--- src/rtl/pll_sup_pkg.sv ---
// pll_sup_pkg
//   Shared definitions for the PLL bring-up supervisor.
//   - sup_state_t : supervisor state encoding (3-bit)
//   - DEF_*       : default timing constants for a 10 MHz reference clock
//   - LOST_CNT_W  : width of the saturating lock-loss counter
package pll_sup_pkg;

    typedef enum logic [2:0] {
        PLL_RST   = 3'd0,
        WAIT_LOCK = 3'd1,
        STABLE    = 3'd2,
        RUN       = 3'd3,
        FAULT     = 3'd4
    } sup_state_t;

    localparam int DEF_RST_CYCLES    = 16;
    localparam int DEF_LOCK_TIMEOUT  = 1000;  // 100 us at 10 MHz
    localparam int DEF_STABLE_CYCLES = 64;
    localparam int DEF_MAX_RETRIES   = 3;
    localparam int DEF_CNT_W         = 16;

    localparam int LOST_CNT_W = 8;

endpackage

--- src/rtl/pll_supervisor_sync_2ff.sv ---
// sync_2ff
//   Two-flop single-bit synchroniser with synchronous active-high reset.
//   Also used by pixel-clock-domain consumers to resynchronise sys_reset.
//   Ports:
//     clk - destination-domain clock
//     rst - synchronous active-high reset (loads RST_VAL into both flops)
//     d   - asynchronous input
//     q   - synchronised output, two clk cycles of latency
module sync_2ff #(
    parameter logic RST_VAL = 1'b0
) (
    input  logic clk,
    input  logic rst,
    input  logic d,
    output logic q
);

    logic sync_p0;
    logic sync_p1;

    always_ff @(posedge clk) begin
        if (rst) begin
            sync_p0 <= RST_VAL;
            sync_p1 <= RST_VAL;
        end else begin
            // p0: first capture of the asynchronous input, may be metastable
            sync_p0 <= d;
            // p1: resolved copy handed to the destination logic
            sync_p1 <= sync_p0;
        end
    end

    assign q = sync_p1;

endmodule

--- src/rtl/pll_supervisor.sv ---
// pll_supervisor
//   Sequences bring-up of the PLL generating the VGA pixel clock. Holds the
//   PLL in reset, waits for a qualified lock, then releases sys_reset for the
//   pixel-clock domain. Lock loss while running restarts the PLL; repeated
//   lock timeouts park the block in a sticky fault state.
//   Ports:
//     clock_in        - 10 MHz reference clock (only clock of this block)
//     reset           - synchronous active-high reset
//     pll_locked      - raw PLL LOCK, asynchronous to clock_in
//     pll_resetb      - PLL RESETB drive, 0 holds the PLL in reset
//     sys_reset       - active-high reset for downstream logic
//     ready           - 1 while the PLL is qualified and running
//     fault           - 1 once retries are exhausted, sticky until reset
//     lock_lost_count - saturating count of lock losses seen in RUN
module pll_supervisor
    import pll_sup_pkg::*;
#(
    parameter int RST_CYCLES    = DEF_RST_CYCLES,
    parameter int LOCK_TIMEOUT  = DEF_LOCK_TIMEOUT,
    parameter int STABLE_CYCLES = DEF_STABLE_CYCLES,
    parameter int MAX_RETRIES   = DEF_MAX_RETRIES,
    parameter int CNT_W         = DEF_CNT_W
) (
    input  logic                  clock_in,
    input  logic                  reset,
    input  logic                  pll_locked,
    output logic                  pll_resetb,
    output logic                  sys_reset,
    output logic                  ready,
    output logic                  fault,
    output logic [LOST_CNT_W-1:0] lock_lost_count
);

    localparam int RETRY_W = (MAX_RETRIES < 1) ? 1 : $clog2(MAX_RETRIES + 1);

    localparam logic [CNT_W-1:0]   RST_LAST = CNT_W'(RST_CYCLES - 1);
    localparam logic [CNT_W-1:0]   TMO_LAST = CNT_W'(LOCK_TIMEOUT - 1);
    localparam logic [CNT_W-1:0]   STB_LAST = CNT_W'(STABLE_CYCLES - 1);
    localparam logic [RETRY_W-1:0] RETRY_MAX = RETRY_W'(MAX_RETRIES);

    function automatic logic [LOST_CNT_W-1:0] sat_inc(input logic [LOST_CNT_W-1:0] v);
        return (v == {LOST_CNT_W{1'b1}}) ? v : v + 1'b1;
    endfunction

    sup_state_t         state;
    sup_state_t         state_nxt;
    logic [CNT_W-1:0]   counter;
    logic [RETRY_W-1:0] retry_cnt;
    logic               lock_s;
    logic               retry_inc;
    logic               retry_clr;
    logic               lost_inc;

    sync_2ff #(
        .RST_VAL (1'b0)
    ) u_lock_sync (
        .clk (clock_in),
        .rst (reset),
        .d   (pll_locked),
        .q   (lock_s)
    );

    always_comb begin
        state_nxt = state;
        retry_inc = 1'b0;
        retry_clr = 1'b0;
        lost_inc  = 1'b0;
        case (state)
            PLL_RST: begin
                if (counter == RST_LAST)
                    state_nxt = WAIT_LOCK;
            end
            WAIT_LOCK: begin
                // Lock is tested first so it wins over a coincident timeout.
                if (lock_s) begin
                    state_nxt = STABLE;
                end else if (counter == TMO_LAST) begin
                    if (retry_cnt == RETRY_MAX) begin
                        state_nxt = FAULT;
                    end else begin
                        state_nxt = PLL_RST;
                        retry_inc = 1'b1;
                    end
                end
            end
            STABLE: begin
                // A glitch sends us back to waiting without touching the
                // retry budget; the PLL itself is not reset.
                if (!lock_s) begin
                    state_nxt = WAIT_LOCK;
                end else if (counter == STB_LAST) begin
                    state_nxt = RUN;
                    retry_clr = 1'b1;
                end
            end
            RUN: begin
                if (!lock_s) begin
                    state_nxt = PLL_RST;
                    lost_inc  = 1'b1;
                end
            end
            FAULT: begin
                state_nxt = FAULT;
            end
            default: begin
                state_nxt = PLL_RST;
            end
        endcase
    end

    always_ff @(posedge clock_in) begin
        if (reset) begin
            state           <= PLL_RST;
            counter         <= '0;
            retry_cnt       <= '0;
            lock_lost_count <= '0;
            pll_resetb      <= 1'b0;
            sys_reset       <= 1'b1;
            ready           <= 1'b0;
            fault           <= 1'b0;
        end else begin
            state <= state_nxt;

            // Counter restarts on every state change so each state times
            // itself from entry.
            if (state_nxt != state)
                counter <= '0;
            else
                counter <= counter + 1'b1;

            if (retry_clr)
                retry_cnt <= '0;
            else if (retry_inc)
                retry_cnt <= retry_cnt + 1'b1;

            if (lost_inc)
                lock_lost_count <= sat_inc(lock_lost_count);

            // Outputs decode the next state so they switch on the same edge
            // as the state register.
            pll_resetb <= !((state_nxt == PLL_RST) || (state_nxt == FAULT));
            sys_reset  <= (state_nxt != RUN);
            ready      <= (state_nxt == RUN);
            fault      <= (state_nxt == FAULT);
        end
    end

endmodule

--- config.mk ---
export PLATFORM = ihp-sg13g2
export DESIGN_NAME = pll_supervisor
export DESIGN_NICKNAME = d
export VERILOG_FILES = /design/src/rtl/pll_sup_pkg.sv /design/src/rtl/pll_supervisor_sync_2ff.sv /design/src/rtl/pll_supervisor.sv
export SDC_FILE = /design/constraint.sdc
export NUM_CORES = 1
export LEC_CHECK = 0
export BUFFER_PORTS_ARGS = -buffer_cell sg13g2_buf_2
export CORE_AREA = 20 20 98 101
export DETAILED_ROUTE_END_ITERATION = 10
export DIE_AREA = 0 0 118 121
export MAX_ROUTING_LAYER = Metal4
export PLACE_DENSITY = 0.75
export RECOVER_POWER = 25
export SYNTH_ARGS = -nofsm -noshare
export SYNTH_HDL_FRONTEND = slang
export SYNTH_HIERARCHICAL = 1
export SYNTH_SLANG_ARGS = --single-unit
--- constraint.sdc ---
create_clock -name clock_in -period 2 [get_ports clock_in]
set_clock_uncertainty 0.15 [all_clocks]
set_input_delay 0.1 -clock clock_in [delete_from_list [all_inputs] [get_ports clock_in]]
set_output_delay 0.1 -clock clock_in [all_outputs]
set_load 0.01 [all_outputs]
==> impl_metrics.yaml, run 1 <==
sta:
  tns_ns: 0
  rsz0062_at_grt: "false"
  slew_viol_final: 0
  period_share: 0.826
  finalHoldViolations: 0
  fanout_violations: 0
  max_freq_mhz: 606
  worst_slack_ns: 0.349
  finalSetupViolCount: 0
  worst_slew_pin_slew_ns: 0.302
  slew_headroom: 0.880
  period_minus_slack_ns: 1.65
setup_path:
  worstReg2RegStart: "counter[6]"
  path_cells: "nand4_1, nor4_2, a21oi_2, o21ai_1, buf_1, a21oi_1"
  cp.required_ns: 1.94
  crit_slowest_cell: "nand4_1"
  reg2reg_depth: 6
  start_kind: "flop"
  worst_ep_arrival_time_ns: 1.59
  cp_max_fo: 8
  criticalPathCategory: "flop to flop"
  end_kind: "flop"
  crit_buf_inv: 1
  critPathLaunch: "counter[6]"
  slowest_delay_ns: 0.28
  critical_path.endpoint: "counter[5]"
  r2r_end: "counter[5]"
  critPathTopFamily: "simple AND/OR/NAND/NOR gates"
  regToRegSetupSlack_ns: 0.35
  cp.depth: 6
placed_design:
  dpl.cell_count: 227
  place.gp.congestion: 0.569
  place_area_um2: 3510
  port_buffers: 14
  place_ws_ns: 0.351
  hpwl_um: 3510
yosys:
  postSynthAreaPerCell_um2: 18.0
  synth_top_flop_cell: "dfrbpq_1"
  synth-compound-area-share: 0.108
  yosys.area_share.simple: 0.230
  ys_seq_area_frac: 0.521
  yosysWarnings: 4
  ys_ff_latch: 34
  synthMuxAreaShare: 0
  synth_comb_area_leader: "simple AND/OR/NAND/NOR gates"
  synthCells: 178
  synth_xor_area_frac: 0.0909
  ys_types: 32
  synth_area_um2: 3200
final_layout:
  nFillCells: 310
  nets: 243
  drive_above_1_share: 0.102
  layout_common_cells: "dfrbpq_1, tiehi, buf_1"
  final_area_um2: 3690
  stdcell_count: 244
  diodes: 0
  area_delta_synth_final_pct: 15.5
cts:
  cts_hold_buf: 2
  clk_latency_ns: 0.22
  clockBufferDepth: 2
  cts_resized: 0
  cts_tree: "built"
  clock-sinks: 34
  cts-buffers-inserted: 9
  clk_pin_slew_ns: 0.04
  htreeDepth: 3
  postCtsSetupBuffers: 0
  clockRootBuffer: "buf_4"
routing:
  firstDrtPassIters: 4
  drtIter0Drc: 53
  drc: 0
  vias_per_cell: 5.41
  ant_nets: 0
  vias: 1321
  wl_um: 4480
  wl_per_cell_um: 18.4
worst_hold_path:
  hold_path.class: "flop to flop"
die:
  fp.dieW_um: 118
  pin_count: 15
  fp.dieArea_um2: 14300
  start_util: 0.544
  nWellTaps: 0
  rows: 20
  die_y_um: 121
  core_area_um2: 5880
pwr:
  cellPowerDensity_nw_per_um2: 349
  p_total_mw: 1.29
  peakVddDrop_uv: 2690
  p_leak_nw: 151
global_routing:
  antenna_found_initial: 0
  grt_pass1_vias: 1347
  overflow: 0
  grtUsageTotal: 0.0674
  grt_pass1_wl_um: 7460
  grt_max_degree: 9
status:
  status: "complete, no violations"
run:
  cap_violations: 0
## through the flow
| stage | hold slack, ns | utilization |
|---|---|---|
| final | 0.110 | 0.628 |
| after global routing | 0.124 | 0.628 |
| after CTS | 0.113 | 0.631 |
| after detailed placement | 0.102 | 0.598 |
| after global placement | 0.0987 | 0.598 |
| after floorplan | 0.00278 | - |
## routing by layer
metal | wire, um | track usage
Metal3 | 1990 | 0.0741
Metal2 | 2330 | 0.126
Metal4 | 160 | 0
Metal5 | 0 | -
## power by group
| part | total [mW] | internal [mW] | switching [mW] |
|---|---|---|---|
| sequential | 0.928 | 0.923 | 0.00463 |
| clock | 0.332 | 0.173 | 0.158 |
| combinational | 0.0279 | 0.00937 | 0.0185 |
| total | 1.29 | 1.11 | 0.181 |
## cell type report
| cell class | count | area (um^2) | area share |
|---|---|---|---|
| clock inverter | 6 | 32.7 | 0.00885 |
| inverter | 8 | 43.5 | 0.0118 |
| timing repair buffer | 24 | 200 | 0.0541 |
| tie | 34 | 247 | 0.0669 |
| multi-input combinational | 129 | 1370 | 0.372 |
| sequential | 34 | 1670 | 0.451 |
| clock buffer | 9 | 131 | 0.0354 |
## state kept, by name, summed over array words and instances, names as in the netlist
register and cells:
counter 16, lock_lost_count 8, retry_cnt 2, state 2, fault 1, pll_resetb 1, ready 1, sys_reset 1
u_lock_sync/q 1, u_lock_sync/sync_p0 1
## worst min path at each step
stage,from,cells after the start,endpoint
5_1_grt,u_lock_sync/sync_p0,1,u_lock_sync/q
6_report,u_lock_sync/sync_p0,1,u_lock_sync/q
3_5_place_dp,u_lock_sync/sync_p0,1,u_lock_sync/q
3_3_place_gp,u_lock_sync/sync_p0,1,u_lock_sync/q
4_1_cts,u_lock_sync/sync_p0,1,u_lock_sync/q
2_1_floorplan,reset,1,u_lock_sync/q
## synth_stat cells (2+ instances only)
master     n  share of area
a21o_1     2         0.0080
nand4_1    5          0.017
and2_1     3         0.0085
nor4_1     7          0.024
or3_1      3          0.012
inv_1      8          0.014
nor2_1    16          0.036
nand2_1   13          0.030
a21oi_1   13          0.037
xnor2_1   12          0.055
dfrbpq_1  34           0.52
nor3_1    10          0.028
nand3_1    8          0.023
tiehi      2         0.0045
nor2b_1    5          0.014
and3_1     3          0.012
xor2_1     8          0.036
o21ai_1    2         0.0057
a21oi_2   11          0.050
## cells by family after synthesis
family / count (synthesis)
compound gates: 30
xor+xnor: 20
buf+inv: 13
flops: 34
other cells: 2
simple gates: 79
No activity file was read; power rests on OpenSTA's default activity.
==> inputs of run 2 (changes only) <==
- CORE_AREA: 20 20 98 101 -> 20 20 99 102
- DIE_AREA: 0 0 118 121 -> 0 0 119 122
- PLACE_DENSITY: 0.75 -> 0.77
- clock period: 2 -> 1.38 ns (I/O delays scaled with it)
==> impl_metrics.yaml, run 2 (same netlist as run 1, synthesis figures left out) <==
die:
  die_y_um: 122
  nWellTaps: 0
  fp.dieArea_um2: 14500
  fp.dieW_um: 119
  rows: 20
  pin_count: 15
  core_area_um2: 5950
  start_util: 0.537
final_layout:
  drive_above_1_share: 0.212
  nets: 273
  diodes: 0
  nFillCells: 280
  reg_top3: "counter: 16 flops, lock_lost_count: 8 flops"
  finish.utilization: 0.692
  final_common_cell: "buf_1"
  area_delta_synth_final_pct: 28.9
  regMostFlops: "counter"
  layout_common_cells: "buf_1, tiehi, dfrbpq_1"
  largest_register_ffs: 16
global_routing:
  grt_pass1_vias: 1498
  antenna_found_initial: 0
  grtUsageTotal: 0.0774
  grt_pass1_wl_um: 8650
  grt_max_degree: 9
  overflow: 0
cts:
  cts_tree: "built"
  htreeDepth: 3
  clk_pin_slew_ns: 0.04
  clock-sinks: 34
  clockBufferDepth: 2
  clockRootBuffer: "buf_4"
  cts-buffers-inserted: 9
  clk_latency_ns: 0.22
routing:
  drc: 0
  drtIter0Drc: 47
  vias_per_cell: 5.36
  firstDrtPassIters: 4
  route.metal3.wl_um: 2230
  wl_per_cell_um: 19.9
  wl_metal4_um: 110
  vias: 1468
  ant_nets: 0
  wl_um: 5460
  wl_metal2_um: 3110
setup_path:
  path_common_cell: "a21oi_2"
  cp.required_ns: 1.34
  slowest_delay_ns: 0.22
  path_cells: "or4_1, nor4_2, a21oi_2, o21ai_1, buf_2, buf_4, a21oi_2"
  crit_buf_inv: 2
  start_kind: "flop"
  cp_max_fo: 6
  worst_ep_arrival_time_ns: 1.35
  end_kind: "flop"
  critPathTopFamily: "simple AND/OR/NAND/NOR gates"
  criticalPathCategory: "flop to flop"
  crit_slowest_cell: "or4_1"
sta:
  rsz0062_at_grt: "true"
  finalSetupViolCount: 6
  period_minus_slack_ns: 1.39
  slew_headroom: 0.901
  period_share: 1.01
  worst_slew_pin_slew_ns: 0.248
  tns_ns: -0.0302
  worst_slack_ns: -0.0117
  slew_viol_final: 0
  finalHoldViolations: 0
  max_freq_mhz: 719
  fanout_violations: 0
pwr:
  cellPowerDensity_nw_per_um2: 460
  peakVddDrop_uv: 2640
  p_leak_nw: 138
  p_total_mw: 1.90
placed_design:
  hpwl_um: 3870
  place_ws_ns: -0.182
  port_buffers: 14
  place.gp.congestion: 0.567
worst_hold_path:
  hold_path.class: "flop to flop"
status:
  status: "finished with violations"
  violations: "setup timing"
run:
  cap_violations: 0
## run 2: changes by cell type in the layout (fill, tap and decap cells not counted), moves of 7 or more
cell	before	now
a21oi_1	13	6
dfrbpq_2	0	7
a21oi_2	11	18
dfrbpq_1	34	27
buf_1	18	36
## run 2: area by class of cell
cell class | count | area [um^2] | area share
sequential | 34 | 1680 | 0.407
clock inverter | 6 | 32.7 | 0.00793
timing repair buffer | 54 | 521 | 0.126
inverter | 8 | 43.5 | 0.0106
clock buffer | 9 | 131 | 0.0317
multi-input combinational | 129 | 1470 | 0.356
tie | 34 | 247 | 0.0599
## run 2: timing repair
item / in CTS / in global routing
setup buffers: 5 / 5
resized for setup: 13 / 23
hold buffers: 3 / 0
pin swaps: 4 / 21
endpoints found under the hold margin: 10 / 0
setup endpoints to repair: 17 / 23
## run 2: path summary, 6_finish.rpt
path,startpoint,to,slack (ns),cells past startpoint
worst max-delay path,counter[14],counter[3],-0.01,7
worst min register to register,u_lock_sync/sync_p0,u_lock_sync/q,0.12,1
worst max register to register,counter[14],counter[3],-0.01,7
worst min-delay path,u_lock_sync/sync_p0,u_lock_sync/q,0.12,1
## run 2: through the flow
step,instances,hold slack (ns),cell area (um^2)
final,274,0.123,4120
after detailed placement,246,0.0819,3660
after global routing,274,0.135,4120
after floorplan,210,-0.0282,3430
after CTS,269,0.127,3990
after global placement,246,0.0802,3660
## run 2: power by group
part           total (mW)  internal, mW  switching [mW]
logic              0.0591        0.0249          0.0342
clock network       0.492         0.252           0.241
registers            1.34          1.34         0.00506
total                1.90          1.62           0.280
## run 2: layer usage
metal   GRT usage  up-vias  share of wire
Metal3     0.0816       27           0.41
Metal4          0        0          0.020
Metal1          -      804              -
Metal5          -        -              0
Metal2      0.149      637           0.57
==> inputs of run 3 (changes only) <==
- GPL_ROUTABILITY_DRIVEN: unset -> 0
- SETUP_SLACK_MARGIN: unset -> 0.4
==> impl_metrics.yaml, run 3 (same netlist as run 1, synthesis figures left out) <==
pwr:
  intPower_mw: 1.63
  p_comb_frac: 0.033
  p_total_mw: 1.90
  peakVddDrop_uv: 4060
  seqPwrFrac: 0.705
  p_sw_mw: 0.279
  swShare: 0.146
  p_leak_nw: 123
  cellPowerDensity_nw_per_um2: 433
  clkPwrFrac: 0.262
final_layout:
  drive_above_1_share: 0.293
  regArea_um2: 1680
  nets: 292
  multi_input_area_um2: 1550
  stdcell_count: 294
  diodes: 0
  final_common_cell: "buf_1"
  largest_register_ffs: 16
  area_delta_synth_final_pct: 37.8
  regMostFlops: "counter"
  layout_common_cells: "buf_1, tiehi, dfrbpq_1"
  nFillCells: 269
  final_area_um2: 4400
  reg_top3: "counter: 16 flops, lock_lost_count: 8 flops"
routing:
  wl_um: 5470
  wl_metal4_um: 199
  ant_nets: 0
  firstDrtPassIters: 4
  drtIter0Drc: 68
  wl_metal2_um: 3180
  route.metal3.wl_um: 2090
  vias: 1491
  drc: 0
  vias_per_cell: 5.07
  wl_per_cell_um: 18.6
sta:
  period_share: 1.00
  tns_ns: 0
  worst_slack_ns: 0.000215
  rsz0062_at_grt: "true"
  slew_viol_final: 0
  finalHoldViolations: 0
  finalSetupViolCount: 0
  slew_headroom: 0.921
  period_minus_slack_ns: 1.38
  worst_slew_pin_slew_ns: 0.197
  fanout_violations: 0
  max_freq_mhz: 725
cts:
  clock-sinks: 34
  cts-buffers-inserted: 9
  clockBufferDepth: 2
  htreeDepth: 3
  clockRootBuffer: "buf_4"
  clk_pin_slew_ns: 0.04
  cts_tree: "built"
  clk_latency_ns: 0.22
status:
  status: "complete, no violations"
placed_design:
  dpl.cell_count: 250
  port_buffers: 14
  place_area_um2: 3790
  hpwl_um: 3630
  place_ws_ns: -0.0214
global_routing:
  grt_max_degree: 9
  grt_pass1_wl_um: 8540
  antenna_found_initial: 0
  grt_pass1_vias: 1466
  overflow: 0
  grtUsageTotal: 0.0767
die:
  pin_count: 15
  nWellTaps: 0
  fp.dieArea_um2: 14500
  start_util: 0.537
  core_area_um2: 5950
  fp.dieW_um: 119
  rows: 20
  die_y_um: 122
setup_path:
  cp.required_ns: 1.33
  crit_buf_inv: 4
  cp_max_fo: 4
  reg2reg_depth: 8
  slowest_delay_ns: 0.19
  start_kind: "flop"
  worstReg2RegStart: "counter[1]"
  end_kind: "flop"
  crit_slowest_cell: "dfrbpq_1"
  path_cells: "buf_2, nand4_1, buf_2, nor4_2, buf_1, buf_1, xnor2_1, a21oi_2"
  critPathTopFamily: "buffers and inverters"
  regToRegSetupSlack_ns: 0.0002
  worst_ep_arrival_time_ns: 1.33
  criticalPathCategory: "flop to flop"
  r2r_end: "counter[11]"
worst_hold_path:
  hold_path.class: "input pin to flop"
  min_path_cells: 3
  holdPathEnd: "lock_lost_count[7]"
  hp-start: "reset"
run:
  cap_violations: 0
run 3: worst max-delay path by stage:
| stage | cells after the start | startpoint | to | slack [ns] |
|---|---|---|---|---|
| 2_1_floorplan | 7 | counter[13] | counter[11] | 0.09 |
| 3_3_place_gp | 6 | counter[13] | counter[1] | -0.02 |
| 3_5_place_dp | 6 | counter[13] | counter[9] | -0.02 |
| 4_1_cts | 7 | counter[6] | counter[2] | 0.04 |
| 5_1_grt | 7 | counter[1] | counter[13] | -0.06 |
| 6_report | 8 | counter[1] | counter[11] | 0.0002 |
run 3: final cells by class:
class                   count  area share
inverters                   8     0.00989
clock inverters             6     0.00742
multi-input cells         129       0.352
repair buffers             73       0.161
flip-flops and latches     34       0.383
clock buffers              10      0.0313
tie cells                  34      0.0561
run 3: metrics by stage:
step / utilization / hold slack, ns
after floorplan: - / -0.0282
after global placement: 0.636 / 0.0784
after detailed placement: 0.636 / 0.0835
after CTS: 0.719 / 0.113
after global routing: 0.740 / 0.109
final: 0.740 / 0.104
run 3: power groups by stage:
| stage | Sequential, mW | Clock [mW] | Combinational [mW] |
|---|---|---|---|
| 2_1_floorplan | 1.36 | 0 | 0.0307 |
| 3_3_place_gp | 1.36 | 0 | 0.0479 |
| 3_5_place_dp | 1.36 | 0 | 0.0487 |
| 4_1_cts | 1.34 | 0.516 | 0.0584 |
| 5_1_grt | 1.34 | 0.556 | 0.0700 |
| 6_report | 1.34 | 0.499 | 0.0636 |
run 3: timing repair:
| action | in CTS | in global routing |
|---|---|---|
| gates resized for setup | 23 | 17 |
| setup buffers | 19 | 6 |
| pin swaps | 21 | 20 |
| gates cloned | 0 | 0 |
| hold endpoints to repair | 6 | 0 |
| hold buffers | 3 | 0 |
| setup endpoints to repair | 31 | 32 |
run 3: worst min-delay path: cells and delay by family:
family,cells,cell delay [ns]
buffers and inverters,2,0.33
AND/OR/NAND/NOR,1,0.06
run 3: routing by layer:
| layer | vias to the layer above | global-route usage | part of all wire |
|---|---|---|---|
| Metal5 | - | - | 0 |
| Metal4 | 0 | 0 | 0.036 |
| Metal3 | 36 | 0.0720 | 0.38 |
| Metal2 | 611 | 0.160 | 0.58 |
| Metal1 | 844 | - | - |
